--- config.mk ---
export PLATFORM = ihp-sg13g2
export DESIGN_NAME = multicycle_ctrl
export DESIGN_NICKNAME = d
export VERILOG_FILES = /design/src/rtl/multicycle_ctrl.sv
export SDC_FILE = /design/constraint.sdc
export NUM_CORES = 1
export LEC_CHECK = 0
export BUFFER_PORTS_ARGS = -buffer_cell sg13g2_buf_2
export CORE_AREA = 20 20 83 86
export CTS_BUF_LIST = sg13g2_buf_8
export DETAILED_ROUTE_END_ITERATION = 8
export DIE_AREA = 0 0 103 106
export MAX_ROUTING_LAYER = Metal4
export PLACE_DENSITY_LB_ADDON = 0.1
export SYNTH_ARGS = -nofsm -noshare
export SYNTH_HDL_FRONTEND = slang
export SYNTH_SLANG_ARGS = --single-unit
--- constraint.sdc ---
create_clock -name clk -period 0.8 [get_ports clk]
set_input_delay 0.08 -clock clk [delete_from_list [all_inputs] [get_ports clk]]
set_output_delay 0.08 -clock clk [all_outputs]
set_load 0.03 [all_outputs]
--- src/rtl/multicycle_ctrl.sv ---
// multicycle_ctrl: main controller for the multicycle MIPS-subset datapath.
// Steps one instruction at a time through fetch, decode, execute, memory
// and writeback. It drives every datapath select, write enable and the ALU
// function code from the current step and the instruction's op/funct fields.
module multicycle_ctrl #(
   parameter bit FUNCT_CHECK = 1'b1
) (
   input  logic       clk,
   input  logic       reset,
   input  logic [5:0] op,
   input  logic [5:0] funct,
   input  logic       zero,
   output logic [2:0] alucontrol,
   output logic       alusrca,
   output logic [1:0] alusrcb,
   output logic       iord,
   output logic       irwrite,
   output logic       memwrite,
   output logic       regwrite,
   output logic       regdst,
   output logic       memtoreg,
   output logic [1:0] pcsrc,
   output logic       pcen,
   output logic       instr_done,
   output logic       illegal
);

   // controller steps
   localparam logic [3:0] FETCH   = 4'd0;
   localparam logic [3:0] DECODE  = 4'd1;
   localparam logic [3:0] MEMADR  = 4'd2;
   localparam logic [3:0] MEMRD   = 4'd3;
   localparam logic [3:0] MEMWB   = 4'd4;
   localparam logic [3:0] MEMWR   = 4'd5;
   localparam logic [3:0] EXECUTE = 4'd6;
   localparam logic [3:0] ALUWB   = 4'd7;
   localparam logic [3:0] BEQEX   = 4'd8;
   localparam logic [3:0] ADDIEX  = 4'd9;
   localparam logic [3:0] ADDIWB  = 4'd10;
   localparam logic [3:0] JEX     = 4'd11;

   // aluop of 00 means "add", so every step that does not care about the
   // ALU still presents a harmless ADD to the datapath
   localparam logic [1:0] ALUOP_ADD   = 2'b00;
   localparam logic [1:0] ALUOP_SUB   = 2'b01;
   localparam logic [1:0] ALUOP_FUNCT = 2'b10;

   localparam logic [5:0] OP_RTYPE = 6'b000000;
   localparam logic [5:0] OP_J     = 6'b000010;
   localparam logic [5:0] OP_BEQ   = 6'b000100;
   localparam logic [5:0] OP_ADDI  = 6'b001000;
   localparam logic [5:0] OP_LW    = 6'b100011;
   localparam logic [5:0] OP_SW    = 6'b101011;

   logic [3:0] state;
   logic [3:0] nextstate;
   logic [1:0] aluop;
   logic       pcwrite;
   logic       branch;
   logic       functok;
   logic       badinstr;

   // recognise the R-type funct codes the ALU decode supports
   always_comb begin
      functok = 1'b0;
      case (funct)
         6'b100000, 6'b100010, 6'b100100, 6'b100101, 6'b101010: functok = 1'b1;
         default:                                                functok = 1'b0;
      endcase
   end

   // flag opcodes (and optionally R-type functs) this controller cannot run
   always_comb begin
      badinstr = 1'b1;
      case (op)
         OP_LW, OP_SW, OP_BEQ, OP_ADDI, OP_J: badinstr = 1'b0;
         OP_RTYPE:                            badinstr = FUNCT_CHECK && !functok;
         default:                             badinstr = 1'b1;
      endcase
   end

   // state register; reset aborts any instruction in flight
   always_ff @(posedge clk) begin
      if (reset) state <= FETCH;
      else       state <= nextstate;
   end

   // step sequencing; unused encodings fall back to FETCH
   always_comb begin
      nextstate = FETCH;
      case (state)
         FETCH:  nextstate = DECODE;
         DECODE: begin
            if (badinstr) nextstate = FETCH;
            else begin
               case (op)
                  OP_LW, OP_SW: nextstate = MEMADR;
                  OP_RTYPE:     nextstate = EXECUTE;
                  OP_BEQ:       nextstate = BEQEX;
                  OP_ADDI:      nextstate = ADDIEX;
                  OP_J:         nextstate = JEX;
                  default:      nextstate = FETCH;
               endcase
            end
         end
         MEMADR:  nextstate = (op == OP_SW) ? MEMWR : MEMRD;
         MEMRD:   nextstate = MEMWB;
         MEMWB:   nextstate = FETCH;
         MEMWR:   nextstate = FETCH;
         EXECUTE: nextstate = ALUWB;
         ALUWB:   nextstate = FETCH;
         BEQEX:   nextstate = FETCH;
         ADDIEX:  nextstate = ADDIWB;
         ADDIWB:  nextstate = FETCH;
         JEX:     nextstate = FETCH;
         default: nextstate = FETCH;
      endcase
   end

   // per-step datapath controls; while reset is high the selects show FETCH
   // values and every enable stays low so an aborted instruction writes nothing
   always_comb begin
      alusrca    = 1'b0;
      alusrcb    = 2'b00;
      iord       = 1'b0;
      irwrite    = 1'b0;
      memwrite   = 1'b0;
      regwrite   = 1'b0;
      regdst     = 1'b0;
      memtoreg   = 1'b0;
      pcsrc      = 2'b00;
      pcwrite    = 1'b0;
      branch     = 1'b0;
      instr_done = 1'b0;
      illegal    = 1'b0;
      aluop      = ALUOP_ADD;
      if (reset) begin
         alusrcb = 2'b01;
      end else begin
         case (state)
            FETCH: begin
               alusrcb = 2'b01;
               irwrite = 1'b1;
               pcwrite = 1'b1;
            end
            DECODE: begin
               alusrcb = 2'b11;
               illegal = badinstr;
            end
            MEMADR: begin
               alusrca = 1'b1;
               alusrcb = 2'b10;
            end
            MEMRD: begin
               iord = 1'b1;
            end
            MEMWB: begin
               memtoreg   = 1'b1;
               regwrite   = 1'b1;
               instr_done = 1'b1;
            end
            MEMWR: begin
               iord       = 1'b1;
               memwrite   = 1'b1;
               instr_done = 1'b1;
            end
            EXECUTE: begin
               alusrca = 1'b1;
               aluop   = ALUOP_FUNCT;
            end
            ALUWB: begin
               regdst     = 1'b1;
               regwrite   = 1'b1;
               instr_done = 1'b1;
            end
            BEQEX: begin
               alusrca    = 1'b1;
               aluop      = ALUOP_SUB;
               pcsrc      = 2'b01;
               branch     = 1'b1;
               instr_done = 1'b1;
            end
            ADDIEX: begin
               alusrca = 1'b1;
               alusrcb = 2'b10;
            end
            ADDIWB: begin
               regwrite   = 1'b1;
               instr_done = 1'b1;
            end
            JEX: begin
               pcsrc      = 2'b10;
               pcwrite    = 1'b1;
               instr_done = 1'b1;
            end
            default: begin
               alusrcb = 2'b00;
            end
         endcase
      end
   end

   // branch is only ever high in BEQEX, so zero has no effect anywhere else
   assign pcen = !reset && (pcwrite || (branch && zero));

   // ALU function from aluop, falling back to ADD for unknown R-type functs
   always_comb begin
      alucontrol = 3'b010;
      case (aluop)
         ALUOP_ADD: alucontrol = 3'b010;
         ALUOP_SUB: alucontrol = 3'b110;
         ALUOP_FUNCT: begin
            case (funct)
               6'b100000: alucontrol = 3'b010;
               6'b100010: alucontrol = 3'b110;
               6'b100100: alucontrol = 3'b000;
               6'b100101: alucontrol = 3'b001;
               6'b101010: alucontrol = 3'b111;
               default:   alucontrol = 3'b010;
            endcase
         end
         default: alucontrol = 3'b010;
      endcase
   end

endmodule

---- After elaboration in Yosys (flattened, before gate mapping) ----
Cells that the tools add are included.
word-level totals
  input port bits ......................... 15
  register bits ........................... 4
  logic and storage cells ................. 76
operators by class
  eq/ne operators ......................... 23
  reduce and logical (&&, ||, !) cells .... 16
  mux-type cells .......................... 36
operator list
  cell                  number
  $eq A6 B6 Y1 const B  7
  $pmux W4 S6           1
  $mux W1               23
  $pmux W4 S5           1
  $eq A4 B3 Y1 const B  4
  $eq A4 B4 Y1 const B  4
  $pmux W3 S4           1
  $reduce_or A5 Y1      2
  $eq A4 B2 Y1 const B  2
  $pmux W2 S2           2
  $reduce_or A2 Y1      4
  $eq A6 B2 Y1 const B  1
  $eq A6 B3 Y1 const B  1
  $eq A6 B4 Y1 const B  1
  $logic_not A6 Y1      1
  $mux W2               3
  $pmux W2 S3           1
  $pmux W3 S2           1
  $reduce_or A6 Y1      1
  $eq A4 B1 Y1 const B  1
  $logic_not A4 Y1      1
  $mux W4               1
  $reduce_or A4 Y1      1
  $mux W3               1
  other kinds (7)       9

---- Logic depth before layout (Yosys ltp) ----
Gate-level depths: netlist (run 1).
  depth in word-level cells ............... 7
  depth in mapped cells ................... 6
  mapped depth without buffers ............ 5

---- Least setup slack after synthesis (run 1) ----
Ideal clock, no wire load.
  path type ............................... flip-flop to output port
  start ................................... register state[3]
  end ..................................... output port alucontrol[2]
  buffers on the path ..................... 1
  arrival time ............................ 0.918 ns
  stages on the path, launching flop included .. 6
  slack ................................... -0.198 ns
  path through ............................ dfrbpq_1 buf_16 nand2b_2 nor2_2 nand4_1 o21ai_1
on the way
  longest elaborated chain between the ends .. 5
  elaborated cells on any way between the ends .. 7
  classes of those cells .................. 4 x eq/ne; 3 x mux
RTL lines
  item                                                 RTL line  RTL
  start: declaration                                   55        logic [3:0] state;
  start signal: assignment                             85        else state <= nextstate;
  $eq A4 B4 Y1 / $eq A4 B3 Y1 (equally long branches)  140       case (state)
  $pmux W2 S2 (*)                                      140
  $mux W2 (*)                                          137       if (reset) begin
  $eq A2 B2 Y1 / $eq A2 B1 Y1 (equally long branches)  209       case (aluop)
  $pmux W3 S2 (*)                                      209
  end: declaration                                     13        output logic [2:0] alucontrol,
Every way passes the cells marked *; elsewhere a longest branch is shown, timed or not.

---- Worst setup path after layout (run 1) ----
Same ends and word-level chain as after synthesis.

==> key figures, run 1 <==
CTS
  – Total CTS buffers: 3
  – CTS Sinks: 4
  – CTS root buffer: buf_8
  – Clk slew on worst S/H paths: 20 ps
  – Hold Buf Count CTS: 0
  – CTS tree: done
  – Clock insertion delay at the later pin of the skew report: 120 ps
  – H-tree levels: 1
  – Clock Path Buffers: 2

Critical path
  – FF-to-FF End: state[2]
  – R2R Path Start: state[2]
  – Worst endpoint required time: 720 ps
  – Register-to-Register Path Depth: 6
  – CP Launch Type: flop
  – Arr. time, crit path: 910 ps
  – WS Path Type: reg -> out
  – CP endpoint kind: primary output
  – R2r setup slk: -150 ps
  – Crit-path max FO: 5

Drt
  – DRC viols: 0
  – WL per Instance: 19.3 um
  – DR pass1 iterations: 4
  – Vias post-DR: 994
  – Initial detailed-routing violation count: 56
  – Final wirelength: 3730 um
  – Post-route ant nets: 0
  – Drt via density: 5.15

Layout
  – Top flop regs: state: 4 flops
  – Layout cell share with drive strength beyond 1: 44.0%
  – Fillers: 233
  – Fin cells: 193
  – Final-stage net count: 209
  – Area grow syn2layout: 79.1%
  – Number of flip-flops in the largest register: 4
  – Register Area: 203 um2
  – Commonest cells after routing, fill and taps aside: buf_1, buf_2, buf_8
  – Most flops, register: state
  – Multi-input gate area: 971 um2
  – Commonest non-fill, non-tap cell in the layout: buf_1
  – Antenna diodes: 0

Hold path
  – WHS Endpoint: state[3]
  – Hold-critical path depth: 4
  – Worst min-delay path category: in -> reg
  – Hold path startpoint: reset

Timing
  – Worst Tran Pin Value: 180 ps
  – Final hold viol count: 0
  – Slew headroom: 92.8%
  – Final WS setup: -192 ps
  – Max-fanout violation count: 0
  – Final period util: 124%
  – Hold slack: 270 ps
  – Final worst path period need: 992 ps
  – Slew Limit Fails: 0
  – Final setup viols: 20
  – Fmax: 1010 MHz
  – RSZ-0062 raised after global routing: true
  – Total negative setup slack: -2570 ps
  – Final clock skew: 1.24 ps

Floorplan
  – Num tapcells: 0
  – Die height: 106 um
  – Initial Util: 32.6%
  – Number of top-level pins: 32
  – Die width: 103 um
  – Die area: 10,900 um2
  – Core outline area: 3770 um2
  – Row cnt: 16

Global route
  – Initial antenna violation count: 0
  – Pin count of the biggest net entering global routing: 9
  – First-pass GRT wire length: 5860 um
  – Congestion Overflow GR: 0
  – Gr usage total: 6.73%
  – Vias in the first global route: 1,015

Synth
  – Average size of a mapped cell: 11.6 um2
  – Flops & latches, synth: 4
  – Ys Warns: 1
  – Register area share after synthesis: 15.9%
  – Synth Cell Area: 1230 um2
  – Synth Instances: 106
  – Post-synth cell types: 31

Power and ir drop
  – Worst VDD drop: 4.35 mV
  – Pwr Density: 399 nW/um2
  – Leak pwr: 112 nW
  – Pwr Total: 0.881 mW

Placed design
  – Dpl cells: 175
  – Gpl congestion: 0.649
  – Pre-CTS setup slack: -115 ps
  – Hpwl dp: 2970 um
  – I/O Buffers: 31

Status
  – Failing checks: negative setup slack
  – Outcome: finished, violations left

Job
  – Max Cap Viol: 0
[stage by stage]
stage                     utilization, %  cell area (um2)
after detailed placement            46.5             1760
after floorplan                        -             1300
after global placement              46.5             1760
after CTS                           55.0             2080
after global routing                58.5             2210
final                               58.5             2210
[logic make-up (layout without fill, tap and decap cells)]
family	Yosys count	after routing	synth area share (%)
AO/OA/AOI/OAI	20	20	15.3
XOR/XNOR	3	3	3.53
buffers and inverters	16	100	15.3
flip-flops	4	4	15.9
multiplexers	1	1	1.47
other	1	4	0.589
AND/OR/NAND/NOR	61	61	47.9
[worst max-delay path, stage by stage, from the launching register on]
cell and delay (ps):
dfrbpq_2 190, nand2b_2 110, nor2_2 60, nand4_1 110, buf_2 110, o21ai_1 80, buf_2 130
[where the power goes]
group	switching, mW	internal (mW)
clock	0.0750	0.278
sequential	0.00732	0.280
combinational	0.120	0.121
[area by class of cell]
class / instances / share of cell area [%]
tie cells: 4 / 1.32
clock buffers: 3 / 3.21
clock inverters: 1 / 0.247
flip-flops and latches: 4 / 9.21
repair buffers: 88 / 40.0
inverters: 8 / 2.06
multi-input cells: 85 / 44.0
[per-layer routing]
layer / routed length (um) / vias to the layer above / GRT usage (%) / part of all wire (%)
Metal4: 52 / 0 / 0 / 1.4
Metal2: 2160 / 438 / 13.3 / 58
Metal5: 0 / - / - / 0
Metal1: - / 534 / - / -
Metal3: 1520 / 22 / 6.81 / 41
[repair_timing]
| action | CTS | global route |
|---|---|---|
| endpoints found under the setup margin | 20 | 20 |
| setup buffers | 10 | 5 |
| resized for setup | 29 | 20 |
| pin swaps | 13 | 11 |
[synth_stat cells]
| library cell | number | area, um2 |
|---|---|---|
| nor2_1 | 13 | 94.3 |
| nor3_1 | 11 | 99.8 |
| a21oi_1 | 10 | 90.7 |
| inv_1 | 8 | 43.5 |
| o21ai_1 | 7 | 63.5 |
| nand2_1 | 6 | 43.5 |
| nand2b_1 | 6 | 54.4 |
| nor2b_1 | 5 | 45.4 |
| dfrbpq_1 | 4 | 196 |
| nor4_1 | 3 | 32.7 |
| or2_1 | 3 | 27.2 |
| xnor2_1 | 3 | 43.5 |
| a22oi_1 | 2 | 21.7 |
| buf_1 | 2 | 14.5 |
| buf_4 | 2 | 29.0 |
| buf_8 | 2 | 47.2 |
| nand2b_2 | 2 | 29.0 |
| nand3_1 | 2 | 18.1 |
| nand4_1 | 2 | 21.8 |
| nor4_2 | 2 | 43.5 |
| a21o_1 | 1 | 12.7 |
| and3_1 | 1 | 12.7 |
| and4_1 | 1 | 14.5 |
| buf_16 | 1 | 45.4 |
| buf_2 | 1 | 9.07 |
| mux2_1 | 1 | 18.1 |
| nand3b_1 | 1 | 12.7 |
| nor2_2 | 1 | 10.9 |
| nor3_2 | 1 | 16.3 |
| or3_1 | 1 | 12.7 |
| tiehi | 1 | 7.26 |
[worst max path at each step]
stage,startpoint,to,slack [ps],depth (start not counted)
detailed placement,funct[2],illegal,-110,7
floorplan,state[3],alucontrol[2],-150,5
global route,state[3],alucontrol[2],-250,6
global placement,state[0],state[0],-90,4
CTS,state[3],alucontrol[2],-210,5
finish,state[3],alucontrol[2],-190,6
Note: power is estimated with default switching activity, not from simulation.
==> inputs of run 2 (changes only) <==
MAX_ROUTING_LAYER = unset   (was Metal4)
==> run 2 against run 1 <==
- global-route usage decreased by 1.9 points
- non-clock buffer count stayed put
- combinational power about the same
- worst setup slack better by 1.7 ps
- flip-flop and latch count unchanged
- largest power group unchanged
- register-to-register slack about the same
- maximum frequency grew 0.17%
- hold slack got worse by 1.5 ps
- utilization unchanged
- the run still ends with negative setup slack unresolved
==> key figures, run 2 (same netlist as run 1, synthesis figures left out) <==
Status
  – Outcome: finished, violations left
  – Failing checks: negative setup slack

Critical path
  – Register-to-Register Path Depth: 6
  – FF-to-FF End: state[2]
  – CP max-delay cell: dfrbpq_2
  – CP Launch Type: flop
  – Crit-path max FO: 5
  – R2R Path Start: state[2]
  – Arr. time, crit path: 910 ps
  – Capture point of the worst path: alucontrol[2]
  – WS Path Type: reg -> out
  – CP max stage delay: 190 ps
  – Crit path launch: state[3]
  – Worst endpoint required time: 720 ps
  – Worst-path cell chain: nand2b_2 > nor2_2 > nand4_1 > buf_2 > o21ai_1 > buf_2
  – R2r setup slk: -150 ps
  – Most used cell, CP: buf_2
  – CP endpoint kind: primary output

Layout
  – Fin cells: 193
  – Layout cell share with drive strength beyond 1: 44.0%
  – Area grow syn2layout: 79.1%
  – Commonest cells after routing, fill and taps aside: buf_1, buf_2, buf_8
  – Fillers: 233
  – Number of flip-flops in the largest register: 4
  – Most flops, register: state
  – Antenna diodes: 0
  – Top flop regs: state: 4 flops
  – Final-stage net count: 209
  – Commonest non-fill, non-tap cell in the layout: buf_1
  – Final instance area: 2210 um2

Placed design
  – Cell area after placement: 1760 um2
  – I/O Buffers: 31
  – Dpl cells: 175
  – Gpl congestion: 0.524
  – Pre-CTS setup slack: -115 ps
  – Hpwl dp: 2970 um

Drt
  – Drt via density: 5.15
  – WL per Instance: 19.2 um
  – DRC viols: 0
  – Vias post-DR: 994
  – DR pass1 iterations: 4
  – Post-route ant nets: 0
  – Final wirelength: 3710 um
  – Initial detailed-routing violation count: 58

Global route
  – Vias in the first global route: 1,011
  – Congestion Overflow GR: 0
  – Initial antenna violation count: 0
  – First-pass GRT wire length: 5860 um
  – Gr usage total: 4.79%
  – Pin count of the biggest net entering global routing: 9

Floorplan
  – Number of top-level pins: 32
  – Die width: 103 um
  – Row cnt: 16
  – Num tapcells: 0
  – Core outline area: 3770 um2
  – Die area: 10,900 um2
  – Initial Util: 32.6%
  – Die height: 106 um

CTS
  – Total CTS buffers: 3
  – H-tree levels: 1
  – Clock insertion delay at the later pin of the skew report: 120 ps
  – CTS root buffer: buf_8
  – Clk slew on worst S/H paths: 20 ps
  – CTS tree: done
  – CTS Sinks: 4
  – Clock Path Buffers: 2

Timing
  – RSZ-0062 raised after global routing: true
  – Final clock skew: 1.25 ps
  – Fmax: 1010 MHz
  – Worst Tran Pin Value: 179 ps
  – Slew Limit Fails: 0
  – Final hold viol count: 0
  – Max-fanout violation count: 0
  – Final setup viols: 20
  – Final worst path period need: 991 ps
  – Final period util: 124%
  – Hold slack: 269 ps
  – Slew headroom: 92.9%
  – Final WS setup: -191 ps

Hold path
  – Worst min-delay path category: in -> reg

Power and ir drop
  – Leak pwr: 112 nW
  – Pwr Density: 399 nW/um2
  – Worst VDD drop: 4.35 mV

Job
  – Max Cap Viol: 0
==> run 2: cell counts in the layout (fill, tap and decap cells not counted) <==
No cell type changed its count.
==> run 2: worst max-delay path: cells and delay by family (launching register included) <==
kind / cells / cell delay [ps]
AND/OR/NAND/NOR: 3 / 270
buffers and inverters: 2 / 240
flip-flops: 1 / 190
AO/OA/AOI/OAI: 1 / 90
==> run 2: worst min-delay path by stage <==
stage          startpoint       end  slack, ps  cells past startpoint
3_3_place_gp     funct[4]  state[2]        400                      5
3_5_place_dp        reset  state[3]        400                      4
4_1_cts             reset  state[3]        270                      4
2_1_floorplan       op[4]  state[1]        230                      3
5_1_grt             op[2]  state[2]        290                      5
6_report            reset  state[3]        270                      4
==> run 2: through the flow <==
step | utilization [%] | setup TNS (ps) | power (mW)
2_1_floorplan | - | -520 | 0.407
3_5_place_dp | 46.5 | -874 | 0.482
4_1_cts | 55.0 | -2280 | 0.857
3_3_place_gp | 46.5 | -649 | 0.479
6_report | 58.5 | -2520 | 0.881
5_1_grt | 58.5 | -3490 | 0.922
==> run 2: final cells by class <==
| cell class | instances | area [um2] | share of cell area, % |
|---|---|---|---|
| tie cells | 4 | 29.0 | 1.32 |
| flip-flops and latches | 4 | 203 | 9.21 |
| clock inverters | 1 | 5.44 | 0.247 |
| inverters | 8 | 45.4 | 2.06 |
| clock buffers | 3 | 70.8 | 3.21 |
| multi-input cells | 85 | 971 | 44.0 |
| repair buffers | 88 | 882 | 40.0 |
==> run 2: layer usage <==
layer	vias to the layer above	track usage, %	part of all wire, %	wire [um]
Metal1	535	-	-	-
Metal2	441	13.3	57	2130
Metal3	18	6.81	41	1510
Metal4	0	0	1.8	68
Metal5	-	0	0	0
==> run 2: power by group <==
part	internal (mW)	switching (mW)
Sequential	0.280	0.00733
Combinational	0.121	0.119
Clock	0.278	0.0750
Total	0.679	0.202
==> run 2: what timing repair did <==
| item | CTS | global route |
|---|---|---|
| hold buffers | 0 | 0 |
| endpoints found under the setup margin | 20 | 20 |
| pin swaps | 13 | 11 |
| resized for setup | 29 | 20 |
| setup buffers | 10 | 5 |
==> inputs of run 3 (changes only) <==
ABC_AREA = 1   (was unset)
==> run 3 against run 2 <==
- the run still ends with negative setup slack unresolved
- hold slack gained 91 ps
- global-route usage is the same
- register-to-register slack lost 20 ps
- design area shrank 5.7%
- synthesized cell count grew 0.94%
- worst setup slack lost 42 ps
- clock skew grew 0.63 ps
- critical path type unchanged
==> key figures, run 3 <==
Critical path
  – Arr. time, crit path: 950 ps
  – CP Launch Type: flop
  – WS Path Type: reg -> out
  – CP endpoint kind: primary output
  – Worst endpoint required time: 720 ps
  – R2R Path Start: state[0]
  – Crit-path max FO: 4
  – Crit path launch: state[0]

Floorplan
  – Die width: 103 um
  – Row cnt: 16
  – Initial Util: 27.4%
  – Core outline area: 3770 um2
  – Die area: 10,900 um2
  – Die height: 106 um
  – Num tapcells: 0
  – Number of top-level pins: 32

Synth
  – Register area share after synthesis: 19.0%
  – Post-synth cell types: 17
  – Synth Cell Area: 1030 um2
  – Synth area leaders: dfrbpq_1, nor2_1, nand2_1
  – Yosys top cell area share: 19.0%
  – Synth top cells by count: nor2_1, inv_1, nand2_1, a21oi_1, nand3_1
  – Top_reg_cell synth: dfrbpq_1
  – Ys Warns: 1
  – Average size of a mapped cell: 9.65 um2
  – Most frequent cell after synthesis: nor2_1
  – Biggest area consumer among synthesized cells: dfrbpq_1
  – Synth Instances: 107
  – Flops & latches, synth: 4

CTS
  – Clock insertion delay at the later pin of the skew report: 120 ps
  – CTS Sinks: 4
  – Hold Buf Count CTS: 0
  – Total CTS buffers: 3
  – Clk slew on worst S/H paths: 20 ps
  – Clock Path Buffers: 2
  – CTS tree: done
  – H-tree levels: 1
  – CTS root buffer: buf_8

Placed design
  – Gpl congestion: 0.513
  – Dpl cells: 185
  – Hpwl dp: 2890 um
  – I/O Buffers: 31
  – Pre-CTS setup slack: -123 ps
  – Cell area after placement: 1700 um2

Layout
  – Area grow syn2layout: 102%
  – Final core area utilization: 55.1%
  – Antenna diodes: 0
  – Layout cell share with drive strength beyond 1: 42.6%
  – Commonest non-fill, non-tap cell in the layout: buf_1
  – Final-stage net count: 213
  – Top flop regs: state: 4 flops
  – Most flops, register: state
  – Commonest cells after routing, fill and taps aside: buf_1, buf_2, buf_8
  – Number of flip-flops in the largest register: 4
  – Fin cells: 197
  – Final instance area: 2080 um2

Power and ir drop
  – Pwr Total: 0.825 mW
  – Net Switching: 0.179 mW
  – Part of the power in the clock network: 43.2%
  – Sw frac: 21.7%
  – Pwr Density: 396 nW/um2
  – Reg power frac: 34.2%
  – Internal Pwr Total: 0.645 mW
  – Worst VDD drop: 4.37 mV
  – Leak pwr: 118 nW
  – Gate power share: 22.6%

Hold path
  – Worst min-delay path category: in -> reg
  – Hold path startpoint: reset

Global route
  – Initial antenna violation count: 0
  – Pin count of the biggest net entering global routing: 6
  – First-pass GRT wire length: 5670 um
  – Gr usage total: 4.79%
  – Vias in the first global route: 966
  – Congestion Overflow GR: 0

Timing
  – Final hold viol count: 0
  – Final clock skew: 1.88 ps
  – Hold slack: 359 ps
  – Worst Tran Pin Value: 241 ps
  – Slew headroom: 90.4%
  – Total negative setup slack: -3320 ps
  – RSZ-0062 raised after global routing: true
  – Final worst path period need: 1030 ps
  – Fmax: 968 MHz
  – Final period util: 129%
  – Max-fanout violation count: 0
  – Final setup viols: 21
  – Slew Limit Fails: 0
  – Final WS setup: -233 ps

Drt
  – Initial detailed-routing violation count: 63
  – DRC viols: 0
  – Vias post-DR: 985
  – Final wirelength: 3690 um
  – WL Metal3: 1380 um
  – Post-route ant nets: 0
  – Metal4 WL: 217 um
  – Drt via density: 5.00
  – Metal2 wire length: 2080 um
  – WL per Instance: 18.7 um
  – DR pass1 iterations: 4

Job
  – Max Cap Viol: 0

Status
  – Outcome: finished, violations left
  – Failing checks: negative setup slack
-- run 3: layout make-up --
| class | count | area (um2) |
|---|---|---|
| multi-input combinational | 82 | 789 |
| sequential | 4 | 203 |
| fill | 252 | 1690 |
| tie | 4 | 29.0 |
| clock inverter | 1 | 5.44 |
| timing repair buffer | 83 | 855 |
| clock buffer | 3 | 70.8 |
| inverter | 20 | 129 |
-- run 3: timing repair --
item                       CTS  global route
cloned                       0             0
setup buffers                6             6
pin swaps                    9             4
resized for setup           32            13
setup endpoints to repair   21            21
-- run 3: worst max-delay path: stages (launching register included) --
cell	delay, ps
dfrbpq_2	190
inv_1	70
nor2_1	130
inv_2	80
nor2_2	60
inv_1	70
nor3_2	90
buf_2	130
-- run 3: per-layer routing --
metal / global-route usage, % / part of all wire, %
Metal2: 14.0 / 56
Metal3: 6.19 / 37
Metal4: 0.230 / 5.9
Metal5: 0 / 0.27
-- run 3: worst paths after layout --
path / to / slack, ps / cells after the start
max: illegal / -230 / 7
min: state[3] / 360 / 5
max reg2reg: state[2] / -170 / 8
min reg2reg: state[0] / 480 / 4
-- run 3: cells by family after synthesis --
logic type / count (synthesis) / synth area share, %
buf+inv: 20 / 11.1
other cells: 1 / 0.703
compound gates: 16 / 14.6
flops: 4 / 19.0
simple gates: 66 / 54.7
-- run 3: power groups by stage --
| stage | registers [mW] | clock network [mW] | logic [mW] |
|---|---|---|---|
| floorplan | 0.282 | 0 | 0.0673 |
| global placement | 0.282 | 0 | 0.146 |
| detailed placement | 0.282 | 0 | 0.148 |
| CTS | 0.282 | 0.363 | 0.180 |
| global route | 0.283 | 0.375 | 0.203 |
| finish | 0.282 | 0.356 | 0.186 |
